`src/rtl/store_buffer.sv`:
```
// Write-side store buffer: queues core stores and drains them in order to the memory
// controller, holding each head entry steady for the controller's two-cycle write.
module store_buffer #(
  parameter int DEPTH = 4
) (
  input  logic                       clk_i,
  input  logic                       rst_i,
  input  logic                       st_valid_i,
  output logic                       st_ready_o,
  input  logic [1:0]                 st_acc_i,
  input  logic [31:0]                st_addr_i,
  input  logic [31:0]                st_data_i,
  output logic                       st_misalign_o,
  input  logic                       ld_valid_i,
  input  logic [31:0]                ld_addr_i,
  output logic                       ld_block_o,
  output logic                       wr_en_o,
  output logic [1:0]                 acc_w_o,
  output logic [31:0]                addr_w_o,
  output logic [31:0]                data_w_o,
  input  logic                       wr_ready_i,
  output logic                       empty_o,
  output logic [$clog2(DEPTH):0]     count_o
);

  localparam int PW = $clog2(DEPTH);
  localparam int CW = PW + 1;

  localparam logic [1:0] MEM_ACCESS_BYTE     = 2'b00;
  localparam logic [1:0] MEM_ACCESS_HALFWORD = 2'b01;
  localparam logic [1:0] MEM_ACCESS_WORD     = 2'b10;

  typedef enum logic {ISSUE, COMMIT} state_t;

  state_t        state_reg;
  logic [PW-1:0] head_reg;
  logic [PW-1:0] tail_reg;
  logic [CW-1:0] count_reg;
  logic [CW-1:0] count_next;
  logic          misalign_reg;

  logic [1:0]    acc_mem  [DEPTH];
  logic [31:0]   addr_mem [DEPTH];
  logic [31:0]   data_mem [DEPTH];

  logic             empty;
  logic             misaligned;
  logic             push;
  logic             pop;
  logic [DEPTH-1:0] hit;
  logic             ld_addr_unused;

  assign empty      = (count_reg == '0);
  assign st_ready_o = (count_reg != CW'(DEPTH));
  assign misaligned = ((st_acc_i == MEM_ACCESS_HALFWORD) && st_addr_i[0]) ||
                      ((st_acc_i == MEM_ACCESS_WORD) && (st_addr_i[1:0] != 2'b00));
  assign push       = st_valid_i && st_ready_o && !misaligned;
  assign pop        = (state_reg == COMMIT);
  assign count_next = count_reg + CW'(push) - CW'(pop);

  assign wr_en_o  = (state_reg == ISSUE) && !empty;
  assign acc_w_o  = empty ? 2'b00 : acc_mem[head_reg];
  assign addr_w_o = empty ? 32'h0 : addr_mem[head_reg];
  assign data_w_o = empty ? 32'h0 : data_mem[head_reg];

  assign empty_o       = empty;
  assign count_o       = count_reg;
  assign st_misalign_o = misalign_reg;

  // An entry is live when its distance from head is below count; this covers the head in COMMIT.
  generate
    for (genvar gi = 0; gi < DEPTH; gi++) begin : g_match
      logic [PW-1:0] offset;
      assign offset  = PW'(gi) - head_reg;
      assign hit[gi] = ({1'b0, offset} < count_reg) &&
                       (addr_mem[gi][31:2] == ld_addr_i[31:2]);
    end
  endgenerate

  // Loads compare at word granularity only.
  assign ld_addr_unused = ^ld_addr_i[1:0];
  assign ld_block_o     = ld_valid_i && (wr_en_o || pop || (|hit));

  always_ff @(posedge clk_i) begin
    if (push) begin
      acc_mem[tail_reg]  <= st_acc_i;
      addr_mem[tail_reg] <= st_addr_i;
      data_mem[tail_reg] <= st_data_i;
    end
  end

  always_ff @(posedge clk_i or posedge rst_i) begin
    if (rst_i) begin
      state_reg    <= ISSUE;
      head_reg     <= '0;
      tail_reg     <= '0;
      count_reg    <= '0;
      misalign_reg <= 1'b0;
    end else begin
      misalign_reg <= st_valid_i && st_ready_o && misaligned;
      count_reg    <= count_next;
      if (push) tail_reg <= tail_reg + 1'b1;
      case (state_reg)
        ISSUE: begin
          if (wr_en_o && wr_ready_i) state_reg <= COMMIT;
        end
        COMMIT: begin
          head_reg  <= head_reg + 1'b1;
          state_reg <= ISSUE;
        end
        default: state_reg <= ISSUE;
      endcase
    end
  end

endmodule

```
`config.mk`:
```
export PLATFORM = ihp-sg13g2
export DESIGN_NAME = store_buffer
export DESIGN_NICKNAME = d
export VERILOG_FILES = /design/src/rtl/store_buffer.sv
export SDC_FILE = /design/constraint.sdc
export NUM_CORES = 1
export LEC_CHECK = 0
export BUFFER_PORTS_ARGS = -buffer_cell sg13g2_buf_2
export CAP_MARGIN = 20
export CELL_PAD_IN_SITES_DETAIL_PLACEMENT = 0
export CELL_PAD_IN_SITES_GLOBAL_PLACEMENT = 1
export CORE_ASPECT_RATIO = 0.6
export CORE_UTILIZATION = 45
export CTS_CLUSTER_DIAMETER = 30
export CTS_CLUSTER_SIZE = 5
export DETAILED_ROUTE_END_ITERATION = 10
export GPL_ROUTABILITY_DRIVEN = 1
export HOLD_SLACK_MARGIN = 0.15
export PLACE_DENSITY = 0.9
export SLEW_MARGIN = 40
export SYNTH_ARGS = -nofsm -noshare
export SYNTH_HDL_FRONTEND = slang
export SYNTH_SLANG_ARGS = --single-unit
```
`constraint.sdc`:
```
create_clock -name clk_i -period 1.35 [get_ports clk_i]
set_input_delay 0.27 -clock clk_i [delete_from_list [all_inputs] [get_ports clk_i]]
set_output_delay 0.27 -clock clk_i [all_outputs]
set_load 0.02 [all_outputs]
```
==> metrics.cfg, run 1 <==
[timing]
rsz0062_at_grt = true
max_freq_mhz = 676
drv_slew = 0
hold_violations = 0
min_period_over_period_pct = 110
max_slew_margin_pct = 90.0
finClkSkew_ns = 0.0104
setup_tns_ns = -6.19
holdWs_ns = 0.181
fin_ws_ns = -0.130
setup_viol = 67
period_needed_ns = 1.48
worst_slew_pin_slew_ns = 0.251
fanout_violations = 1

[layout]
multiInputGateArea_um2 = 8420
syn_to_final_growth_pct = 45.2
n_antenna_cell = 0
postLayoutCellArea_um2 = 33700
fin_nets = 1507
drive_above_1_share_pct = 26.3
register_area_um2 = 13400
nFillCells = 2078
instances_no_fill = 1450
top_regs = addr_mem: 128 flops, data_mem: 128 flops, acc_mem: 8 flops

[clocking]
clk_latency_ns = 0.32
cts_sinks = 273
h-tree-depth = 4
cts_buffer_depth = 3
clk_pin_slew_worst_paths_ns = 0.02
clockRootBuffer = buf_16
cts_buffers = 89
cts_tree = done

[pwr]
p_switching_mw = 10.7
vdd_drop_max_uv = 25600
pwr-share-clk_pct = 30.2
power_density_nw_per_um2 = 1430
intPower_mw = 37.5
power_frac_comb_pct = 32.5
seq_power_share_pct = 37.4
swShare_pct = 22.2
leakagePower_nw = 1470

[logic_synthesis]
synthMuxAreaShare_pct = 31.7
synth_cell_type_count = 26
synth-simple-area-share_pct = 3.76
synth_xor_area_share_pct = 0.376
synth_area_leaders = dfrbpq_1 (58%), mux2_1 (21%), mux4_1 (11%)
synth_top_area_cell = dfrbpq_1
synth-seq-area-share_pct = 57.7
syn_area_um2 = 23200
synth_cells = 789
ys_warn_count = 1
syn-mean-instance-area_um2 = 29.4
synth_seq_cells = 273
synth_top_area_share_pct = 57.7
synth_comb_area_leader = multiplexers
synth_compound_area_share_pct = 0.423

[routing]
via_per_inst = 5.40
routed-via-count = 7824
wirelength_um = 43300
antenna_left = 0
drtPass1Iterations = 4
wl_per_cell_um = 29.8
drcViolationCount = 0
drtIter0Drc = 291

[grt]
grt_usage_pct = 8.26
grt_start_max_net_pins = 17
gr-total-overflow = 0
antenna_found_initial = 0
grt_pass1_wl_um = 66100
first_global_vias = 8974

[outcome]
status = finished, violations left
violations = max-fanout violations, negative setup slack

[placed_design]
post_dp_cell_area_um2 = 26500
dp_hpwl_um = 30000
dp_slack_ns = -0.150
dp_cells = 1247
globalplace.congestion = 0.502
portBuffers = 144

[die]
rows = 46
taps = 0
die_area_um2 = 69200
fp.dieH_um = 211
start_util_pct = 45.6
io-pin-count = 177
fp.dieW_um = 328
core_area_um2 = 50800

[setup_path]
critical_path_class = reg2out
path_max_fanout = 6
slowest_stage = dfrbpq_2
crit_path_end_kind = output pin
slowest_delay_ns = 0.25
path_cells = buf_8 > buf_16 > mux4_1 > and2_1 > buf_2
worstPathRequired_ns = 1.08
cp-start-kind = register
cp.arrival_ns = 1.21

[run]
cap_violations = 0

[hold_path]
hold_path.class = in2reg

## layer usage
layer   vias up  global-route usage [%]  routed length [um]
Metal1     4204                       -                   -
Metal2     3548                    20.0               23900
Metal3       72                    13.6               19000
Metal4        0                  0.0370                 369
Metal5        -                       0                   0
## per-stage QoR
stage | power [mW] | util, %
finish | 48.3 | 66.2
global route | 50.0 | 66.2
CTS | 47.7 | 65.3
detailed placement | 30.3 | 52.1
global placement | 30.1 | 52.1
floorplan | 26.6 | -
## cell families (layout without fill, tap and decap cells)
kind of cell,after synthesis,after routing
flip-flops,273,273
XOR/XNOR,6,6
other,1,264
AO/OA/AOI/OAI,9,9
multiplexers,332,332
AND/OR/NAND/NOR,95,95
buffers and inverters,73,471
## critical path, delay by kind of cell (launching register included)
| kind | cells | cell delay [ns] |
|---|---|---|
| multiplexers | 1 | 0.21 |
| flip-flops | 1 | 0.25 |
| buffers and inverters | 3 | 0.34 |
| AND/OR/NAND/NOR | 1 | 0.11 |
## power by group through the flow
stage	registers, mW	clock network [mW]	logic, mW
floorplan	17.5	0	9.18
global placement	18.0	0	12.1
detailed placement	18.1	0	12.3
CTS	18.1	14.6	15.0
global route	18.3	15.1	16.6
finish	18.0	14.6	15.7
## cell usage in the layout, fill, tap and decap left out, types with 6 or more instances in the layout
cell / n
and2_1: 57
and2_2: 11
buf_1: 31
buf_16: 112
buf_2: 123
buf_4: 26
buf_8: 87
dfrbpq_1: 269
dlygate4sd3_1: 50
inv_1: 25
inv_2: 16
mux2_1: 266
mux4_1: 66
nand2_1: 6
nand4_1: 6
tiehi: 264
## what timing repair did
| action | CTS | global route |
|---|---|---|
| hold endpoints to repair | 112 | 9 |
| pin swaps | 31 | 13 |
| hold buffers | 44 | 6 |
| setup buffers | 14 | 3 |
| setup endpoints to repair | 132 | 261 |
| gates cloned | 0 | 0 |
| gates resized for setup | 102 | 41 |
## Yosys cell counts
cell / count
o21ai_1: 4
buf_1: 24
buf_8: 1
and2_1: 68
or2_1: 1
and3_1: 1
mux4_1: 66
nor2b_1: 2
nor2_1: 5
tiehi: 1
buf_2: 4
or3_1: 1
nand3_1: 1
nand4_1: 6
nand3b_1: 3
buf_16: 20
xor2_1: 2
dfrbpq_1: 273
buf_4: 15
mux2_1: 266
inv_1: 9
a221oi_1: 3
nand2b_1: 1
nand2_1: 6
xnor2_1: 4
a21oi_1: 2
## worst paths after layout
path                                     from               to  slack [ns]  cells after the start
worst max-delay path              head_reg[0]     addr_w_o[10]       -0.13                      5
min in group asynchronous               rst_i      head_reg[1]        0.28                      2
worst max register to register     count_o[0]  addr_mem[0][18]        0.08                      7
worst min register to register    tail_reg[1]      tail_reg[1]        0.31                      1
worst min-delay path            st_data_i[21]  data_mem[2][21]        0.18                      2
max in group asynchronous               rst_i       count_o[0]        0.83                      3
## cell type report
type                    count  area share, %
clock buffers             104           13.6
clock inverters            33          0.615
inverters                   9          0.189
multi-input cells         442           25.0
flip-flops and latches    273           39.8
tie cells                 264           5.69
repair buffers            325           15.2
No activity file was read; power rests on OpenSTA's default activity.
==> run 2, diff against run 1 <==
- ABC_AREA: default -> 1
- CORE_UTILIZATION: 45 -> 42
==> run 2 against run 1 <==
The flow still finishes with violations (max-fanout violations, negative setup slack). Non-clock buffer count increased by 72. Core utilization shrank 2.1 points. Cell count is 50% higher. Fmax down 3.8%. Global-route usage up 0.48 points. Critical path type unchanged. Largest cell class unchanged. Largest power group is now combinational cells.
==> metrics.cfg, run 2 <==
[die]
rows = 49  ; +6.5%
fp.dieH_um = 222  ; +5.1%
die_area_um2 = 76700  ; +11%
start_util_pct = 42.4  ; -3.2 points
fp.dieW_um = 346  ; +5.5%
core_area_um2 = 57500  ; +13%
taps = 0  ; unchanged
io-pin-count = 177  ; unchanged

[hold_path]
hold-path-endpoint = addr_mem[0][21]
hold_start = st_addr_i[21]
whs_path_depth = 3  ; +1
hold_path.class = in2reg

[grt]
grt_pass1_wl_um = 80300  ; +21%
grt_usage_pct = 8.75  ; +0.48 points
antenna_found_initial = 0  ; unchanged
grt_start_max_net_pins = 17  ; unchanged
first_global_vias = 11988  ; +34%
gr-total-overflow = 0  ; unchanged

[clocking]
cts_sinks = 273  ; unchanged
h-tree-depth = 4  ; unchanged
clk_latency_ns = 0.32  ; about the same
cts_buffers = 90  ; +1.1%
clockRootBuffer = buf_16
cts_buffer_depth = 3  ; unchanged
clk_pin_slew_worst_paths_ns = 0.02  ; about the same
cts_tree = done

[setup_path]
startpoint = head_reg[0]
slowest_delay_ns = 0.21  ; -0.04 ns
r2r_setup_slack_ns = 0.02  ; -0.06 ns
slowest_stage = dfrbpq_2
crit_path_end_kind = output pin
critPathTopFamily = buffers and inverters
critical_path_class = reg2out
reg2reg_depth = 11  ; +4
worstPathRequired_ns = 1.08  ; about the same
r2r_start = count_o[0]
worstSetupPathDepth = 9  ; +4
cp.arrival_ns = 1.27  ; +0.06 ns
path_max_fanout = 8  ; +2
path_cells = inv_4 > buf_16 > buf_4 > buf_16 > buf_8 > nand2b_1 > nand3_1 > a21oi_2 > buf_8
cp-start-kind = register
worstReg2RegEnd = addr_mem[1][6]
crit_buf_inv = 6  ; +3

[timing]
period_needed_ns = 1.54  ; +0.0578 ns
rsz0062_at_grt = true
worst_slew_pin_slew_ns = 0.241  ; -0.0103 ns
min_period_over_period_pct = 114  ; +4.3 points
hold_violations = 0  ; unchanged
max_freq_mhz = 650  ; -3.8%
fanout_violations = 1  ; unchanged
fin_ws_ns = -0.188  ; -0.0578 ns
finClkSkew_ns = 0.00997  ; -0.000391 ns
setup_viol = 66  ; -1.5%
drv_slew = 0  ; unchanged
max_slew_margin_pct = 90.4  ; +0.41 points

[routing]
wl_per_cell_um = 24.2  ; -19%
via_per_inst = 5.36  ; -0.74%
routed-via-count = 11676  ; +49%
drtIter0Drc = 549  ; +89%
wirelength_um = 52900  ; +22%
drcViolationCount = 0  ; unchanged
antenna_left = 0  ; unchanged
drtPass1Iterations = 4  ; unchanged

[logic_synthesis]
ys.flop_type = dfrbpq_1
synth_seq_cells = 273  ; unchanged
synth_area_leaders = dfrbpq_1 (55%), o21ai_1 (12%), nand2_1 (7.9%)
syn_area_um2 = 24400  ; +5.2%
synth_top_area_share_pct = 54.8  ; -2.9 points
synth-seq-area-share_pct = 54.8  ; -2.9 points
ys_warn_count = 1  ; unchanged
synth_top_area_cell = dfrbpq_1
synth_cell_type_count = 25  ; -3.8%
synth_cells = 1494  ; +89%
syn-mean-instance-area_um2 = 16.3  ; -44%
synth_commonest_cells = o21ai_1 (331), dfrbpq_1 (273), nand2_1 (267)
synthMostInstantiatedCell = o21ai_1

[placed_design]
portBuffers = 144  ; unchanged
post_dp_cell_area_um2 = 28400  ; +7.4%
dp_cells = 2011  ; +61%
globalplace.congestion = 0.517  ; +3.0%
dp_slack_ns = -0.0727  ; +0.0768 ns
dp_hpwl_um = 36200  ; +21%

[run]
cap_violations = 0  ; unchanged

[layout]
instances_no_fill = 2180  ; +50%
final_util_pct = 64.1  ; -2.1 points
top_regs = addr_mem: 128 flops, data_mem: 128 flops, acc_mem: 8 flops
nFillCells = 2682  ; +29%
layout_commonest_cell = o21ai_1
n_antenna_cell = 0  ; unchanged
postLayoutCellArea_um2 = 36900  ; +9.5%
drive_above_1_share_pct = 27.0  ; +0.67 points
fin_nets = 2235  ; +48%
syn_to_final_growth_pct = 51.1
final_cell_mix = o21ai_1 (331), dfrbpq_1 (268), tiehi (264), nand2_1 (260), inv_1 (156)

[outcome]
status = finished, violations left
violations = max-fanout violations, negative setup slack

[pwr]
leakagePower_nw = 1690  ; +15%
vdd_drop_max_uv = 70800  ; +180%
p_total_mw = 49.4  ; +2.3%
power_density_nw_per_um2 = 1340  ; -6.6%

run 2: cell types whose count changed in the layout (fill, tap and decap cells not counted), sizes merged, moves of 119 or more:
cell and delta:
mux2 -266, buf +119, o21ai +327, nand2b +131, nand2 +275, inv +136
a21oi +132
run 2: power by group:
part	total, mW	internal [mW]	switching [mW]
clock network	14.6	10.8	3.77
registers	17.2	15.9	1.24
logic	17.6	9.37	8.24
total	49.4	36.1	13.3
run 2: worst max path at each step:
stage / end / slack, ns
after floorplan: data_w_o[10] / 0.16
after CTS: addr_w_o[30] / -0.18
after global placement: data_w_o[4] / -0.04
after global routing: addr_w_o[18] / -0.29
final: data_w_o[25] / -0.19
after detailed placement: data_mem[0][22] / -0.07
run 2: layout make-up:
cell class	instances	area, um^2	share of cell area (%)
Clock buffer	103	4540	12.3
Inverter	141	786	2.13
Timing Repair Buffer	397	7160	19.4
Tie cell	264	1920	5.20
Multi-Input combinational cell	965	8840	24.0
Clock inverter	37	234	0.635
Sequential cell	273	13400	36.3
run 2: tightest hold or removal path, delay by kind of cell:
family / cells / cell delay [ns]
buffers and inverters: 2 / 0.13
AOI/OAI and AO/OA: 1 / 0.07
run 2: what timing repair did:
| action | CTS | global route |
|---|---|---|
| pin swaps | 48 | 70 |
| hold buffers | 2 | 0 |
| setup buffers | 17 | 15 |
| gates cloned | 0 | 0 |
| resized for setup | 221 | 166 |
| endpoints found under the setup margin | 70 | 292 |
| hold endpoints to repair | 2 | 0 |
run 2: kinds of logic (layout without fill, tap and decap cells):
logic type	count (synthesis)	after routing	share of synthesized area (%)
simple gates	491	491	16.4
compound gates	465	465	17.3
flops	273	273	54.8
buf+inv	255	678	10.9
xor+xnor	9	9	0.536
other cells	1	264	0.0298
run 2: per-layer routing:
layer | up-vias | GRT usage (%) | routed length [um] | share of wire (%)
Metal5 | - | 0 | 24 | 0.045
Metal4 | 3 | 0 | 806 | 1.5
Metal1 | 6158 | - | - | -
Metal2 | 5341 | 21.3 | 28900 | 55
Metal3 | 174 | 14.4 | 23100 | 44
run 2: per-stage QoR:
stage / setup TNS, ns / hold WS, ns
finish: -6.63 / 0.192
global placement: -0.550 / 0.273
floorplan: 0 / 0.260
CTS: -9.90 / 0.152
detailed placement: -2.35 / 0.278
global route: -18.14 / 0.166
==> run 3, diff against run 2 <==
- CORE_UTILIZATION: 42 -> 47
- PLACE_DENSITY: 0.9 -> 0.95
- clock period: 1.35 -> 1.5 ns (I/O delays scaled with it)
==> run 3 against run 2 <==
The flow still finishes with violations (max-fanout violations, negative setup slack). Sequential power shrank 9.9%. Cell count shrank 1.4%. First-iteration DRC count grew 5.6%. Critical path type unchanged.
==> metrics.cfg, run 3 (same netlist as run 2, synthesis figures left out) <==
[routing]
routed-via-count = 11579  ; -0.83%
wl_metal2_um = 27400  ; -5.1%
wl_metal3_um = 23100  ; about the same
via_per_inst = 5.39  ; +0.55%
wirelength_um = 51600  ; -2.5%
wl_metal4_um = 989  ; +23%
antenna_left = 0  ; unchanged
drtIter0Drc = 580  ; +5.6%
drcViolationCount = 0  ; unchanged
wl_per_cell_um = 24.0  ; -1.1%
drtPass1Iterations = 5  ; +1

[layout]
instances_no_fill = 2150  ; -1.4%
drive_above_1_share_pct = 23.4  ; -3.6 points
layout_commonest_cell = o21ai_1
fin_nets = 2204  ; -1.4%
syn_to_final_growth_pct = 41.7
top_regs = addr_mem: 128 flops, data_mem: 128 flops, acc_mem: 8 flops
final_cell_mix = o21ai_1 (331), dfrbpq_1 (268), nand2_1 (266), tiehi (264), buf_2 (165)
n_antenna_cell = 0  ; unchanged
postLayoutCellArea_um2 = 34600  ; -6.3%

[grt]
grt_start_max_net_pins = 17  ; unchanged
grt_usage_pct = 9.52  ; +0.77 points
gr-total-overflow = 0  ; unchanged
grt_pass1_wl_um = 79800  ; -0.61%
first_global_vias = 11949  ; -0.33%
antenna_found_initial = 0  ; unchanged

[timing]
drv_slew = 0  ; unchanged
setup_viol = 2  ; -97%
min_period_over_period_pct = 101
finClkSkew_ns = 0.00685  ; -0.00311 ns
setup_tns_ns = -0.0204  ; +6.60 ns
period_needed_ns = 1.51
rsz0062_at_grt = true
fanout_violations = 1  ; unchanged
max_freq_mhz = 660
max_slew_margin_pct = 89.5  ; -0.86 points
fin_ws_ns = -0.0144  ; +0.173 ns
hold_violations = 0  ; unchanged
worst_slew_pin_slew_ns = 0.262  ; +0.0215 ns

[clocking]
h-tree-depth = 4  ; unchanged
cts_buffers = 86  ; -4.4%
cts_sinks = 273  ; unchanged
clk_latency_ns = 0.31  ; about the same
cts_buffer_depth = 3  ; unchanged
clk_pin_slew_worst_paths_ns = 0.02  ; about the same
clockRootBuffer = buf_16
cts_tree = done

[pwr]
power_density_nw_per_um2 = 1220  ; -8.7%
leakagePower_nw = 1380  ; -18%
p_total_mw = 42.3  ; -14%
vdd_drop_max_uv = 23300  ; -67%

[placed_design]
dp_hpwl_um = 35600  ; -1.7%
post_dp_cell_area_um2 = 27900  ; -1.8%
dp_cells = 1997  ; -0.70%
dp_slack_ns = -0.0647  ; +0.00797 ns
globalplace.congestion = 0.519  ; +0.29%
portBuffers = 144  ; unchanged

[outcome]
violations = max-fanout violations, negative setup slack
status = finished, violations left

[die]
fp.dieH_um = 211  ; -4.6%
fp.dieW_um = 329  ; -4.9%
taps = 0  ; unchanged
core_area_um2 = 51100  ; -11%
start_util_pct = 47.8  ; +5.3 points
die_area_um2 = 69600  ; -9.3%
io-pin-count = 177  ; unchanged
rows = 46  ; -6.1%

[setup_path]
path_max_fanout = 8  ; unchanged
cp.arrival_ns = 1.21  ; -0.06 ns
crit_path_end_kind = output pin
cp-start-kind = register
critical_path_class = reg2out
worstPathRequired_ns = 1.20  ; +0.12 ns

[hold_path]
hold_path.class = in2async

[run]
cap_violations = 0  ; unchanged

==> run 3: cell types whose count changed in the layout (fill, tap and decap cells not counted), sizes merged <==
cell	delta
buf	-25
inv	-4
dlygate4sd3	-1
==> run 3: critical path: stages, from the launching register on <==
cell	delay, ns
dfrbpq_2	0.20
inv_4	0.05
buf_8	0.09
buf_8	0.09
buf_4	0.10
nand2b_1	0.06
nand3_1	0.11
a21oi_2	0.10
buf_8	0.09
==> run 3: path summary, 6_finish.rpt <==
check	start	to	slack, ns	depth (start not counted)
min in group clk_i	st_acc_i[0]	acc_mem[3][0]	0.21	3
worst min register to register	acc_mem[1][1]	acc_mem[1][1]	0.28	2
worst max-delay path	head_reg[0]	addr_w_o[6]	-0.01	8
worst min-delay path	rst_i	pop	0.20	2
max in group asynchronous	rst_i	head_reg[0]	0.97	3
worst max register to register	count_o[0]	addr_mem[1][26]	0.10	10
==> run 3: report_power, final <==
| part | switching, mW | internal (mW) | total, mW |
|---|---|---|---|
| combinational | 6.98 | 6.66 | 13.6 |
| sequential | 1.14 | 14.3 | 15.5 |
| clock | 3.38 | 9.77 | 13.2 |
| total | 11.5 | 30.8 | 42.3 |
==> run 3: layout make-up <==
| type | instances | area (um^2) |
|---|---|---|
| Fill cell | 2264 | 16500 |
| Sequential cell | 273 | 13400 |
| Multi-Input combinational cell | 965 | 8750 |
| Timing Repair Buffer | 370 | 4960 |
| Clock buffer | 104 | 4570 |
| Tie cell | 264 | 1920 |
| Inverter | 141 | 786 |
| Clock inverter | 33 | 205 |
==> run 3: what timing repair did <==
action,in CTS,in global routing
hold buffers,1,0
hold endpoints to repair,1,0
setup buffers,6,10
gates cloned,0,0
endpoints found under the setup margin,69,72
gates resized for setup,159,83
pin swaps,41,46
==> run 3: stage by stage <==
stage / hold WS [ns] / utilization [%]
6_report: 0.201 / 67.7
5_1_grt: 0.163 / 67.7
4_1_cts: 0.165 / 66.2
3_5_place_dp: 0.277 / 54.7
3_3_place_gp: 0.271 / 54.7
2_1_floorplan: 0.260 / -
==> run 3: per-layer routing <==
metal | up-vias | part of all wire (%) | GRT usage, %
Metal3 | 212 | 45 | 16.2
Metal2 | 5276 | 53 | 22.3
Metal4 | 0 | 1.9 | 0.0245
Metal5 | - | 0 | 0
Metal1 | 6091 | - | -
